===== config.mk =====
export PLATFORM = ihp-sg13g2
export DESIGN_NAME = paddsb_accum_flat
export DESIGN_NICKNAME = d
export VERILOG_FILES = /design/src/rtl/paddsb_accum_if.sv /design/src/rtl/paddsb_accum.sv /design/src/flat_wrapper.sv
export SDC_FILE = /design/constraint.sdc
export NUM_CORES = 1
export LEC_CHECK = 0
export BUFFER_PORTS_ARGS = -buffer_cell sg13g2_buf_1
export CORE_UTILIZATION = 51
export DETAILED_ROUTE_END_ITERATION = 8
export PLACE_DENSITY = 0.75
export SLEW_MARGIN = 40
export SYNTH_ARGS = -nofsm -noshare
export SYNTH_HDL_FRONTEND = slang
export SYNTH_SLANG_ARGS = --single-unit
export TNS_END_PERCENT = 100

===== constraint.sdc =====
create_clock -name i_clk -period 1.9 [get_ports i_clk]
set_input_delay 0.19 -clock i_clk [delete_from_list [all_inputs] [get_ports i_clk]]
set_output_delay 0.19 -clock i_clk [all_outputs]
set_load 0.1 [all_outputs]

===== src/rtl/paddsb_accum_if.sv =====
// Handshake bundle for paddsb_accum: start/count launch, beat input stream, result output.
// The master drives stimulus and consumes results; the slave is the accumulator.
interface paddsb_accum_if;
  logic        start;
  logic [3:0]  count;
  logic        in_valid;
  logic [15:0] in_data;
  logic        in_ready;
  logic        out_valid;
  logic        out_ready;
  logic [15:0] out_sum;
  logic        out_error;
  logic        busy;

  modport master (
    output start, count, in_valid, in_data, out_ready,
    input  in_ready, out_valid, out_sum, out_error, busy
  );

  modport slave (
    input  start, count, in_valid, in_data, out_ready,
    output in_ready, out_valid, out_sum, out_error, busy
  );
endinterface


===== src/rtl/paddsb_accum.sv =====
// Sequenced 4x4-bit lane accumulator for the PADDSB reduction path.
// Define PADDSB_ACC_SAT_EN for per-lane signed saturation; otherwise lanes wrap.
//
// state  | meaning
// IDLE   | waiting for start; result of last run no longer offered
// ACC    | accepting beats until the programmed count is consumed
// DONE   | result presented, held until the consumer takes it
module paddsb_accum (
  input  logic           i_clk,
  input  logic           i_rst,
  paddsb_accum_if.slave  bus
);

  typedef enum logic [1:0] {
    S_IDLE = 2'd0,
    S_ACC  = 2'd1,
    S_DONE = 2'd2
  } state_t;

  state_t      r_state;
  state_t      w_state_nxt;
  logic [15:0] r_acc;
  logic [15:0] w_acc_nxt;
  logic        r_err;
  logic        w_err_nxt;
  logic [3:0]  r_remaining;
  logic [3:0]  w_remaining_nxt;

  logic [15:0] w_lane_sum;
  logic [3:0]  w_lane_ovf;
  logic        w_beat;

  // Lanes are independent 4-bit adders; no carry crosses a lane boundary.
  for (genvar k = 0; k < 4; k++) begin : g_lane
    logic [3:0] w_a;
    logic [3:0] w_b;
    logic [3:0] w_mod;

    assign w_a           = r_acc[4*k +: 4];
    assign w_b           = bus.in_data[4*k +: 4];
    assign w_mod         = w_a + w_b;
    assign w_lane_ovf[k] = (w_a[3] == w_b[3]) && (w_mod[3] != w_a[3]);

`ifdef PADDSB_ACC_SAT_EN
    assign w_lane_sum[4*k +: 4] = w_lane_ovf[k] ? (w_a[3] ? 4'h8 : 4'h7) : w_mod;
`else
    assign w_lane_sum[4*k +: 4] = w_mod;
`endif
  end

  assign w_beat = (r_state == S_ACC) && bus.in_valid;

  always_comb begin
    w_state_nxt     = r_state;
    w_acc_nxt       = r_acc;
    w_err_nxt       = r_err;
    w_remaining_nxt = r_remaining;
    case (r_state)
      S_IDLE: begin
        if (bus.start) begin
          w_acc_nxt       = 16'h0000;
          w_err_nxt       = 1'b0;
          w_remaining_nxt = bus.count;
          w_state_nxt     = (bus.count != 4'd0) ? S_ACC : S_DONE;
        end
      end
      S_ACC: begin
        if (w_beat) begin
          w_acc_nxt       = w_lane_sum;
          w_err_nxt       = r_err | (|w_lane_ovf);
          w_remaining_nxt = r_remaining - 4'd1;
          if (r_remaining == 4'd1) begin
            w_state_nxt = S_DONE;
          end
        end
      end
      S_DONE: begin
        // start is deliberately ignored here, even in the accept cycle.
        if (bus.out_ready) begin
          w_state_nxt = S_IDLE;
        end
      end
      default: begin
        w_state_nxt = S_IDLE;
      end
    endcase
  end

  always_ff @(posedge i_clk) begin
    if (i_rst) begin
      r_state     <= S_IDLE;
      r_acc       <= 16'h0000;
      r_err       <= 1'b0;
      r_remaining <= 4'd0;
    end else begin
      r_state     <= w_state_nxt;
      r_acc       <= w_acc_nxt;
      r_err       <= w_err_nxt;
      r_remaining <= w_remaining_nxt;
    end
  end

  assign bus.in_ready  = (r_state == S_ACC);
  assign bus.out_valid = (r_state == S_DONE);
  assign bus.busy      = (r_state != S_IDLE);
  assign bus.out_sum   = r_acc;
  assign bus.out_error = r_err;

endmodule


===== src/flat_wrapper.sv =====
// flat-port wrapper written by rule: the top's interface ports become plain ports
module paddsb_accum_flat 
  (i_clk, i_rst, bus_start, bus_count, bus_in_valid, bus_in_data, bus_out_ready, bus_in_ready, bus_out_valid, bus_out_sum, bus_out_error, bus_busy);
  paddsb_accum_if bus_i ();
  input  logic i_clk;
  input  logic i_rst;
  input wire logic [$bits(bus_i.start)-1:0] bus_start;
  input wire logic [$bits(bus_i.count)-1:0] bus_count;
  input wire logic [$bits(bus_i.in_valid)-1:0] bus_in_valid;
  input wire logic [$bits(bus_i.in_data)-1:0] bus_in_data;
  input wire logic [$bits(bus_i.out_ready)-1:0] bus_out_ready;
  output wire logic [$bits(bus_i.in_ready)-1:0] bus_in_ready;
  output wire logic [$bits(bus_i.out_valid)-1:0] bus_out_valid;
  output wire logic [$bits(bus_i.out_sum)-1:0] bus_out_sum;
  output wire logic [$bits(bus_i.out_error)-1:0] bus_out_error;
  output wire logic [$bits(bus_i.busy)-1:0] bus_busy;
  assign bus_i.start = bus_start;
  assign bus_i.count = bus_count;
  assign bus_i.in_valid = bus_in_valid;
  assign bus_i.in_data = bus_in_data;
  assign bus_i.out_ready = bus_out_ready;
  assign bus_in_ready = bus_i.in_ready;
  assign bus_out_valid = bus_i.out_valid;
  assign bus_out_sum = bus_i.out_sum;
  assign bus_out_error = bus_i.out_error;
  assign bus_busy = bus_i.busy;
  paddsb_accum u_core (.i_clk(i_clk), .i_rst(i_rst), .bus(bus_i));
endmodule

## Yosys cells after proc, flatten, opt, wreduce, memory -nomap -nowiden

Index checks and enable logic that the tools add are counted.

| word-level totals | value |
|---|---|
| flip-flop bits (word level) | 23 |
| input port bits | 25 |
| output and inout bits | 20 |
| logic and storage cells | 52 |

| operators by class | value |
|---|---|
| $add $sub $neg | 5 |
| equal/unequal tests | 15 |
| multiplexer cells | 15 |
| bitwise gates (word level) | 1 |
| reduce and logical (&&, ||, !) cells | 12 |

Operators with widths:

| operator | number |
|---|---|
| $mux W16 | 2 |
| $pmux W16 S2 | 1 |
| $add A4 B4 Y4 | 4 |
| $mux W2 | 5 |
| $mux W4 | 2 |
| $pmux W4 S2 | 1 |
| $pmux W2 S3 | 1 |
| $logic_and A1 B1 Y1 | 5 |
| $eq A1 B1 Y1 | 4 |
| $eq A4 B1 Y1 const B | 1 |
| $ne A1 B1 Y1 | 4 |
| $ne A2 B1 Y1 const B | 2 |
| $ne A2 B2 Y1 const B | 2 |
| $reduce_and A4 Y1 | 1 |
| $reduce_bool A2 Y1 | 2 |
| $reduce_bool A4 Y1 | 1 |
| $reduce_or A4 Y1 | 1 |
| $sub A4 B1 Y4 const B | 1 |
| $reduce_and A3 Y1 | 1 |
| $eq A2 B1 Y1 const B | 1 |
| $eq A2 B2 Y1 const B | 1 |
| $logic_not A2 Y1 | 1 |
| $mux W1 | 2 |
| $pmux W1 S2 | 1 |
| $or A1 B1 Y1 | 1 |

## Longest topological paths before layout

Gate-level depths: netlist (run 1).

| depth | value |
|---|---|
| depth in word-level cells | 7 |
| depth in mapped cells | 8 |
| depth with buffers taken out | 6 |

## Worst setup path after synthesis (run 1)

No wires, ideal clock.

| path | value |
|---|---|
| path type | reg-to-reg |
| start point | register u_core.r_acc[5] (netlist: u_core.bus.out_sum[5]) |
| end point | register u_core.r_err (netlist: u_core.bus.out_error) |
| library setup time | 0.138 ns |
| arrival | 1.259 ns |
| data required time | 1.762 ns |
| path slack | 0.503 ns |
| stages on the path, launching flop included | 6 |
| path buffers | 0 |
| period minus slack after synthesis | 1.397 ns |
| path through | dfrbpq_1 > a22oi_1 > o21ai_1 > and4_1 > nor4_1 > a221oi_1 |

| between the ends | value |
|---|---|
| word-level cells in the longest chain between the ends | 7 |

RTL lines:

| what | line | source |
|---|---|---|
| start, declared | paddsb_accum.sv:22 | `logic [15:0] r_acc;` |
| start signal, assigned | paddsb_accum.sv:97 | `r_acc <= w_acc_nxt;` |
| $add A4 B4 Y4 | paddsb_accum.sv:41 | `assign w_mod = w_a + w_b;` |
| $ne A1 B1 Y1 | paddsb_accum.sv:42 | `assign w_lane_ovf[k] = (w_a[3] == w_b[3]) && (w_mod[3] != w_a[3]);` |
| $logic_and A1 B1 Y1 | paddsb_accum.sv:42 |  |
| $reduce_or A4 Y1 | paddsb_accum.sv:70 | `w_err_nxt = r_err \| (\|w_lane_ovf);` |
| $or A1 B1 Y1 | paddsb_accum.sv:70 |  |
| $mux W1 | paddsb_accum.sv:68 | `if (w_beat) begin` |
| $pmux W1 S2 | paddsb_accum.sv:58 | `case (r_state)` |
| end signal, assigned | paddsb_accum.sv:98 | `r_err <= w_err_nxt;` |
| end, declared | paddsb_accum.sv:24 | `logic r_err;` |

Every way passes these cells. The select of a mux whose other input is x is not followed.
A chain may end at the register's enable or synchronous reset.

## Worst setup path after layout (run 1)

| path | value |
|---|---|
| start point | register u_core.r_state[0] |
| end point | output port bus_in_ready |

| between the ends | value |
|---|---|
| word-level cells in the longest chain between the ends | 1 |

RTL lines:

| what | line | source |
|---|---|---|
| start, declared | paddsb_accum.sv:20 | `state_t r_state;` |
| start signal, assigned | paddsb_accum.sv:96 | `r_state <= w_state_nxt;` |
| $eq A2 B1 Y1 | paddsb_accum.sv:103 | `assign bus.in_ready = (r_state == S_ACC);` |
| end, declared | flat_wrapper.sv:12 | `output wire logic [$bits(bus_i.in_ready)-1:0] bus_in_ready;` |

Every way passes these cells.

==> impl_metrics.env, run 1 <==
export IMPL_status="completed"
export IMPL_rsz0062_at_grt="false"
export IMPL_synth_top_area_share_pct=36.53
export IMPL_io_pins=45
export IMPL_wl_metal4_um=187
export IMPL_via_per_inst=5.895
export IMPL_pwr_density_cell_nw_per_um2=316.4
export IMPL_grt_ovfl_total=0
export IMPL_grt_max_degree=9
export IMPL_routed_wl_mm=6.298
export IMPL_syn_area_per_cell_um2=13.47
export IMPL_hold_buffers=0
export IMPL_finClkSkew_ps=1.543
export IMPL_cts_htree_levels=2
export IMPL_startpoint_type="flop"
export IMPL_die_w_um=112.8
export IMPL_synth_top_cell_by_area="dfrbpq_1"
export IMPL_synthFlopType="dfrbpq_1"
export IMPL_fmax_ghz=0.7286
export IMPL_syn_cell_area_um2=3084
export IMPL_post_synth_top_count_cell="nand2_1"
export IMPL_grtUsageTotal_pct=7.148
export IMPL_whs_path_depth=2
export IMPL_io_buffers=44
export IMPL_crit_fanout=8
export IMPL_grt_pass1_wl_mm=10.27
export IMPL_synth_cell_type_count=31
export IMPL_taps=0
export IMPL_n_antenna_cell=0
export IMPL_peakVddDrop_mv=4.007
export IMPL_drt_first_pass_iters=4
export IMPL_clock_sinks=23
export IMPL_r2r_slack_ps=540
export IMPL_yosys_top_cells_count="nand2_1, a21oi_1, dfrbpq_1, o21ai_1, nor2_1"
export IMPL_p_leak_nw=148.2
export IMPL_tns_ps=0
export IMPL_metal3_length_mm=2.625
export IMPL_slew_viol_final=0
export IMPL_cts_repair_resized=0
export IMPL_ant_nets=0
export IMPL_drt_metal2_wl_mm=3.485
export IMPL_ys_seq_area_share_pct=36.53
export IMPL_post_cts_repair_setup_buffers=0
export IMPL_grt_pass1_vias=1788
export IMPL_core_rowCount=20
export IMPL_drt_initial_drc_count=95
export IMPL_cp_required_ps=1710
export IMPL_reg2regPathDepth=8
export IMPL_cts_clk_slew_worst_paths_ps=40
export IMPL_crit_type="flop to output pin"
export IMPL_max_slew_margin_pct=82.81
export IMPL_routabilityCongestion=0.4849
export IMPL_synthCells=229
export IMPL_yosys_top_cells_area="dfrbpq_1, a21oi_1, o21ai_1"
export IMPL_clock_path_buffers=2
export IMPL_dp_cells=298
export IMPL_fin_crit_ps=1373
export IMPL_synth_warnings=1
export IMPL_worstMarginPinSlew_ps=431.0
export IMPL_avgRoutedWirePerCell_um=20.72
export IMPL_final_nets=330
export IMPL_drc=0
export IMPL_die_h_um=112.8
export IMPL_antenna_found_initial=0
export IMPL_fill_cells=339
export IMPL_finalCritPeriodShare_pct=72.24
export IMPL_end_kind="output pin"
export IMPL_area_delta_synth_final_pct=17.59
export IMPL_cts_root_buf="buf_4"
export IMPL_hold_path_class="input pin to flop"
export IMPL_vias=1792
export IMPL_setup_viol=0
export IMPL_multiInputGateArea_um2=1771
export IMPL_cts_buffers=5
export IMPL_cap_violations=0
export IMPL_initial_core_util_pct=52.80
export IMPL_worstSkewPairLatency_ps=190
export IMPL_coreArea_um2=5842
export IMPL_detailed_place_hpwl_mm=5.091
export IMPL_totalPowerFinal_mw=1.148
export IMPL_cts_tree="done"
export IMPL_synth_seq_cells=23
export IMPL_arrival_ps=1180
export IMPL_die_area_um2=12720
export IMPL_final_cells=304
export IMPL_seq_area_um2=1127
export IMPL_drv_fanout=0
export IMPL_finalHoldViolCount=0
export IMPL_drive_gt1_share_pct=2.303
[logic make-up (layout without fill, tap and decap cells)]
logic type	Yosys count	after routing	synth area share [%]
AOI/OAI and AO/OA	67	67	21.70
xor gates and xnor gates	10	10	4.707
buffers and inverters	22	75	5.824
DFF	23	23	36.53
muxes	1	1	0.5883
other	1	23	0.2353
and+or+nand+nor	105	105	30.42
[report_power, final]
group / switching [mW] / total [mW] / internal, mW
Sequential: 0.0175 / 0.704 / 0.686
Clock: 0.106 / 0.205 / 0.0986
Combinational: 0.171 / 0.239 / 0.0680
Total: 0.294 / 1.15 / 0.853
[worst max-delay path, cell delays in order, from the launching register on]
cell	delay [ps]
dfrbpq_1	250
buf_1	150
nand2b_1	150
inv_4	70
buf_1	360
[cell usage in the layout, fill, tap and decap left out, types with 11 or more instances in the layout]
cell      instances
a21oi_1          23
a22oi_1          11
buf_1            57
dfrbpq_1         23
inv_1            12
nand2_1          24
nand2b_1         13
nor2_1           19
o21ai_1          23
tiehi            23
[metrics by stage]
step / utilization (%) / setup WS, ps / area, µm² / hold slack (ps)
floorplan: - / 503.3 / 3244 / 294.5
global placement: 60.75 / 607.1 / 3549 / 281.7
detailed placement: 60.75 / 555.8 / 3549 / 286.3
CTS: 62.08 / 527.9 / 3627 / 231.4
global route: 62.08 / 450.1 / 3627 / 236.1
finish: 62.08 / 527.5 / 3627 / 233.3
[sequential cells by signal, summed over array words and instances (netlist names)]
| register | cells |
|---|---|
| u_core.r_remaining | 4 |
| u_core.r_state | 2 |
| u_core.bus.out_sum | 16 |
| u_core.bus.out_error | 1 |
[cell type report]
type | count | area share [%]
Sequential cell | 23 | 31.07
Timing Repair Buffer | 57 | 11.41
Clock buffer | 5 | 2.001
Clock inverter | 1 | 0.1501
Inverter | 12 | 1.951
Tie cell | 23 | 4.602
Multi-Input combinational cell | 183 | 48.82
[final timing paths]
check,start,to
max,u_core.r_state[0],bus_in_ready
min,i_rst,u_core.bus.out_sum[13]
max reg2reg,u_core.r_state[0],u_core.bus.out_sum[15]
min reg2reg,u_core.r_state[1],u_core.r_state[0]
[metal layers]
layer	up-vias	global-route usage, %	share of wire, %
Metal1	957	-	-
Metal2	792	18.87	55
Metal3	43	10.73	42
Metal4	0	0	3.0
Metal5	-	0	0
(Power assumes the default switching activity.)
==> run 2, diff against run 1 <==
--- a/config.mk
+++ b/config.mk
@@ -6,9 +6,9 @@
 export NUM_CORES = 1
 export LEC_CHECK = 0
 export BUFFER_PORTS_ARGS = -buffer_cell sg13g2_buf_1
-export CORE_UTILIZATION = 51
+export CORE_UTILIZATION = 50
 export DETAILED_ROUTE_END_ITERATION = 8
-export PLACE_DENSITY = 0.75
+export PLACE_DENSITY = 0.77
 export SLEW_MARGIN = 40
 export SYNTH_ARGS = -nofsm -noshare
 export SYNTH_HDL_FRONTEND = slang
==> constraint.sdc (replaced) <==
create_clock -name i_clk -period 1.2 [get_ports i_clk]
set_input_delay 0.12 -clock i_clk [delete_from_list [all_inputs] [get_ports i_clk]]
set_output_delay 0.12 -clock i_clk [all_outputs]
set_load 0.1 [all_outputs]
==> impl_metrics.env, run 2 (same netlist as run 1, synthesis figures left out) <==
export IMPL_fin_crit_ps=1113
export IMPL_totalPowerFinal_mw=1.872
export IMPL_power_switching_mw=0.4856
export IMPL_placedInstanceArea_um2=3640
export IMPL_wl_metal4_um=73
export IMPL_worstMarginPinSlew_ps=427.1
export IMPL_die_area_um2=12890
export IMPL_drv_fanout=0
export IMPL_grtUsageTotal_pct=7.132
export IMPL_drc=0
export IMPL_io_pins=45
export IMPL_routabilityCongestion=0.5265
export IMPL_io_buffers=44
export IMPL_cts_htree_levels=2
export IMPL_drive_gt1_share_pct=7.006
export IMPL_area_delta_synth_final_pct=21.29
export IMPL_cts_tree="done"
export IMPL_core_rowCount=20
export IMPL_post_place_ws_ps=98.98
export IMPL_crit_start="u_core.bus.out_sum[1]"
export IMPL_clock_path_buffers=2
export IMPL_drt_first_pass_iters=4
export IMPL_cts_root_buf="buf_4"
export IMPL_die_h_um=113.5
export IMPL_detailed_place_hpwl_mm=5.127
export IMPL_drt_initial_drc_count=70
export IMPL_ant_nets=0
export IMPL_power_share_combinational_pct=21.2
export IMPL_coreArea_um2=5915
export IMPL_post_cts_repair_setup_buffers=0
export IMPL_final_cells=314
export IMPL_avgRoutedWirePerCell_um=20.31
export IMPL_peakVddDrop_mv=8.598
export IMPL_finClkSkew_ps=3.783
export IMPL_taps=0
export IMPL_cts_buffers=5
export IMPL_cts_clk_slew_worst_paths_ps=50
export IMPL_max_slew_margin_pct=82.97
export IMPL_via_per_inst=5.697
export IMPL_grt_pass1_wl_mm=10.45
export IMPL_clock_sinks=23
export IMPL_crit_type="flop to flop"
export IMPL_p_sw_share_pct=25.94
export IMPL_finalHoldViolCount=0
export IMPL_final_cell_area_um2=3741
export IMPL_setup_viol=0
export IMPL_die_w_um=113.5
export IMPL_dp_cells=306
export IMPL_worstSkewPairLatency_ps=190
export IMPL_fill_cells=349
export IMPL_arrival_ps=1180
export IMPL_slew_viol_final=0
export IMPL_finalCritPeriodShare_pct=92.72
export IMPL_seqPwrFrac_pct=59.7
export IMPL_pwr_density_cell_nw_per_um2=500.3
export IMPL_crit_fanout=5
export IMPL_fin_ws_ps=87.34
export IMPL_p_int_mw=1.386
export IMPL_status="completed"
export IMPL_cp_required_ps=1270
export IMPL_end_kind="flop"
export IMPL_p_leak_nw=146.8
export IMPL_fmax_ghz=0.8987
export IMPL_metal3_length_mm=2.944
export IMPL_largest_register_ffs=16
export IMPL_hp_start="i_rst"
export IMPL_pwr_share_clk_pct=19.1
export IMPL_hold_path_class="input pin to flop"
export IMPL_drt_metal2_wl_mm=3.353
export IMPL_grt_ovfl_total=0
export IMPL_grt_pass1_vias=1855
export IMPL_cap_violations=0
export IMPL_initial_core_util_pct=52.15
export IMPL_timing_rr_start="u_core.bus.out_sum[1]"
export IMPL_grt_max_degree=9
export IMPL_antenna_found_initial=0
export IMPL_final_cell_mix="buf_1, nand2_1, o21ai_1, tiehi, a21oi_1"
export IMPL_startpoint_type="flop"
export IMPL_routed_wl_mm=6.378
export IMPL_vias=1789
export IMPL_n_antenna_cell=0
export IMPL_final_nets=338
export IMPL_final_common_cell="buf_1"
-- run 2: layer usage --
layer   share of wire, %  GRT usage [%]
Metal3                46          11.88
Metal2                53          17.25
Metal4               1.1              0
Metal5              0.11              0
-- run 2: power groups by stage --
stage	Combinational [mW]	Sequential (mW)	Clock [mW]
after global routing	0.433	1.12	0.399
after global placement	0.385	1.13	0
final	0.396	1.12	0.357
after floorplan	0.221	1.20	0
after detailed placement	0.389	1.13	0
after CTS	0.391	1.12	0.369
-- run 2: through the flow --
step	util [%]	TNS [ps]	hold slack, ps
3_5_place_dp	61.53	0	313.0
6_report	63.25	0	121.2
5_1_grt	63.25	-6.531	118.1
2_1_floorplan	-	0	231.6
3_3_place_gp	61.53	0	304.6
4_1_cts	63.10	0	110.4
-- run 2: timing repair --
| action | in CTS | in global routing |
|---|---|---|
| gates resized for setup | 0 | 3 |
| hold buffers | 0 | 0 |
| endpoints found under the setup margin | 0 | 2 |
-- run 2: cell type report --
type                       instances  area [µm²]  area share (%)
sequential                        23        1141           30.50
clock buffer                       7       87.09           2.328
clock inverter                     1       5.443          0.1455
multi-input combinational        183        1780           47.58
tie                               23       166.9           4.462
timing repair buffer              65       489.9           13.09
inverter                          12       70.76           1.891
-- run 2: worst paths after layout --
check,slack [ps],cells after the start,to
setup reg to reg,90,5,u_core.bus.out_error
hold reg to reg,320,2,u_core.bus.out_sum[9]
hold / removal,120,2,u_core.bus.out_error
setup / recovery,90,5,u_core.bus.out_error
-- run 2: worst max-delay path, cell delays in order, from the launching register on --
cell,delay [ps]
dfrbpq_2,210
a22oi_1,90
o21ai_1,240
a21oi_1,130
nor4_1,220
a221oi_1,110
==> run 3, diff against run 2 <==
--- a/config.mk
+++ b/config.mk
@@ -5,8 +5,12 @@
 export SDC_FILE = /design/constraint.sdc
 export NUM_CORES = 1
 export LEC_CHECK = 0
+export ABC_AREA = 1
 export BUFFER_PORTS_ARGS = -buffer_cell sg13g2_buf_1
-export CORE_UTILIZATION = 50
+export CELL_PAD_IN_SITES_DETAIL_PLACEMENT = 2
+export CELL_PAD_IN_SITES_GLOBAL_PLACEMENT = 2
+export CORE_ASPECT_RATIO = 0.5
+export CORE_UTILIZATION = 29
 export DETAILED_ROUTE_END_ITERATION = 8
 export PLACE_DENSITY = 0.77
 export SLEW_MARGIN = 40
==> impl_metrics.env, run 3 <==
export IMPL_drt_first_pass_iters=4
export IMPL_slew_viol_final=0
export IMPL_n_antenna_cell=0
export IMPL_clock_sinks=23
export IMPL_area_delta_synth_final_pct=28.22
export IMPL_synth_xor_area_share_pct=3.241
export IMPL_hold_path_class="input pin to flop"
export IMPL_final_cells=294
export IMPL_cp_required_ps=1280
export IMPL_finalCritPeriodShare_pct=95.63
export IMPL_final_cell_mix="buf_1, nand2_1, a21oi_1"
export IMPL_drv_fanout=0
export IMPL_drc=0
export IMPL_crit_cells=11
export IMPL_crit_start="u_core.bus.out_sum[12]"
export IMPL_hold_buffers=0
export IMPL_core_rowCount=17
export IMPL_synthFlopType="dfrbpq_1"
export IMPL_cts_clk_slew_worst_paths_ps=50
export IMPL_grt_max_degree=9
export IMPL_io_pins=45
export IMPL_worstSkewPairLatency_ps=200
export IMPL_die_area_um2=17640
export IMPL_coreArea_um2=8729
export IMPL_muxShareOfSynthArea_pct=0
export IMPL_final_common_cell="buf_1"
export IMPL_pwr_density_cell_nw_per_um2=991.3
export IMPL_arrival_ps=1230
export IMPL_reg2reg_to="u_core.bus.out_sum[14]"
export IMPL_crit_fanout=3
export IMPL_cts_htree_levels=2
export IMPL_ys_seq_area_share_pct=41.93
export IMPL_grtUsageTotal_pct=5.668
export IMPL_crit_type="flop to flop"
export IMPL_grt_pass1_vias=1756
export IMPL_drt_initial_drc_count=52
export IMPL_slowest_stage="dfrbpq_2"
export IMPL_synth_compound_area_share_pct=22.75
export IMPL_fmax_ghz=0.8714
export IMPL_yosys_top_cells_area="dfrbpq_1, nand2_1, a21oi_1"
export IMPL_setup_viol=0
export IMPL_min_to="u_core.bus.out_sum[8]"
export IMPL_ant_nets=0
export IMPL_syn_area_per_cell_um2=13.11
export IMPL_totalPowerFinal_mw=3.416
export IMPL_wl_metal4_um=23
export IMPL_synth_warnings=1
export IMPL_grt_pass1_wl_mm=11.45
export IMPL_vias=1599
export IMPL_p_leak_nw=330.7
export IMPL_taps=0
export IMPL_synth_cell_type_count=23
export IMPL_drt_metal2_wl_mm=4.213
export IMPL_peakVddDrop_mv=8.794
export IMPL_synth_top_cell_by_area="dfrbpq_1"
export IMPL_cts_buffers=5
export IMPL_io_buffers=44
export IMPL_reg2regPathDepth=11
export IMPL_cap_violations=0
export IMPL_initial_core_util_pct=30.78
export IMPL_r2r_slack_ps=50
export IMPL_fin_crit_ps=1148
export IMPL_grt_ovfl_total=0
export IMPL_end_kind="flop"
export IMPL_routabilityCongestion=0.4758
export IMPL_post_synth_top_count_cell="nand2_1"
export IMPL_cts_tree="done"
export IMPL_timing_rr_start="u_core.bus.out_sum[12]"
export IMPL_hp_start="i_rst"
export IMPL_cts_root_buf="buf_4"
export IMPL_yosys_top_cells_count="nand2_1, a21oi_1, o21ai_1, dfrbpq_1, nor2_1"
export IMPL_routed_wl_mm=7.249
export IMPL_multiInputGateArea_um2=1471
export IMPL_fin_ws_ps=52.41
export IMPL_worst_path_buf_inv=6
export IMPL_post_place_ws_ps=-9.767
export IMPL_tns_ps=0
export IMPL_syn_cell_area_um2=2687
export IMPL_startpoint_type="flop"
export IMPL_worstPathCellList="nand2_2 -> o21ai_1 -> buf_1 -> buf_1 -> buf_1 -> buf_1 -> buf_1 -> buf_1 -> a21oi_1 -> o21ai_1 -> a21oi_1"
export IMPL_synth_seq_cells=23
export IMPL_antenna_found_initial=0
export IMPL_drive_gt1_share_pct=13.61
export IMPL_rsz0062_at_grt="true"
export IMPL_final_nets=319
export IMPL_die_h_um=103.1
export IMPL_dp_cells=276
export IMPL_fill_cells=645
export IMPL_finalHoldViolCount=0
export IMPL_synth_top_area_share_pct=41.93
export IMPL_whs_path_depth=2
export IMPL_synthCells=205
export IMPL_cp_top_family="buffers and inverters"
export IMPL_detailed_place_hpwl_mm=5.687
export IMPL_clock_path_buffers=2
export IMPL_via_per_inst=5.439
export IMPL_seq_area_um2=1139
export IMPL_max_stage_delay_ps=200
export IMPL_metal3_length_mm=2.958
export IMPL_synth_comb_area_leader="simple AND/OR/NAND/NOR gates"
export IMPL_cp_common_cell="buf_1"
export IMPL_largest_register_ffs=16
export IMPL_max_slew_margin_pct=82.84
export IMPL_finClkSkew_ps=4.043
export IMPL_status="completed"
export IMPL_yosys_area_share_simple_pct=26.74
export IMPL_die_w_um=171.1
export IMPL_avgRoutedWirePerCell_um=24.66
export IMPL_worstMarginPinSlew_ps=430.4
## run 3: changes by cell type after synthesis, sizes merged, moves of 4 or more
cell / previous run / this run
xnor2: 6 / 1
buf: 10 / 4
nand2: 24 / 50
or2: 6 / 0
nand3: 9 / 5
a22oi: 11 / 0
nand3b: 6 / 0
nand2b: 13 / 5
a21oi: 23 / 37
nor3: 10 / 6
nor4: 6 / 2
a21o: 7 / 2
## run 3: routing by layer
metal   part of all wire, %  global-route usage, %  up-vias
Metal4                 0.32                      0        2
Metal5                 0.74                      0        -
Metal3                   41                  8.885       11
Metal2                   58                  14.37      728
Metal1                    -                      -      858
## run 3: what timing repair did
| action | in CTS | in global routing |
|---|---|---|
| endpoints found under the setup margin | 1 | 3 |
| setup buffers | 4 | 7 |
| gates resized for setup | 0 | 16 |
| pin swaps | 2 | 4 |
| hold endpoints to repair | 0 | 0 |
## run 3: kinds of logic (layout without fill, tap and decap cells)
family / count (synthesis) / count (layout)
compound gates: 66 / 66
xor+xnor: 6 / 6
buf+inv: 18 / 85
flops: 23 / 23
other cells: 1 / 23
simple gates: 91 / 91
## run 3: worst max-delay path by stage
stage and end:
5_1_grt u_core.bus.out_sum[14], 2_1_floorplan u_core.bus.out_sum[12], 3_5_place_dp u_core.bus.out_error, 6_report u_core.bus.out_sum[14]
3_3_place_gp u_core.bus.out_error, 4_1_cts u_core.bus.out_error
## run 3: cell type report
class / count / share of cell area [%]
tie cells: 23 / 4.845
repair buffers: 64 / 14.48
flip-flops and latches: 23 / 33.07
inverters: 14 / 2.422
multi-input cells: 163 / 42.71
clock inverters: 1 / 0.1580
clock buffers: 6 / 2.317
## run 3: metrics by stage
| step | utilization (%) | hold WS (ps) | instance area (µm²) |
|---|---|---|---|
| after floorplan | - | 257.7 | 2878 |
| after global placement | 36.94 | 291.2 | 3224 |
| after detailed placement | 36.94 | 295.0 | 3224 |
| after CTS | 38.29 | 124.1 | 3342 |
| after global routing | 39.47 | 134.3 | 3446 |
| final | 39.47 | 129.4 | 3446 |
## run 3: worst reg2reg max path, stage by stage, from the launching register on
cell,delay [ps]
dfrbpq_2,200
nand2_2,50
o21ai_1,140
buf_1,100
buf_1,60
buf_1,60
buf_1,60
buf_1,70
buf_1,80
a21oi_1,70
o21ai_1,50
a21oi_1,70
## run 3: power by group
group,switching [mW],internal [mW]
Sequential,0.125,1.32
Combinational,1.20,0.409
Clock,0.193,0.166
Total,1.52,1.89
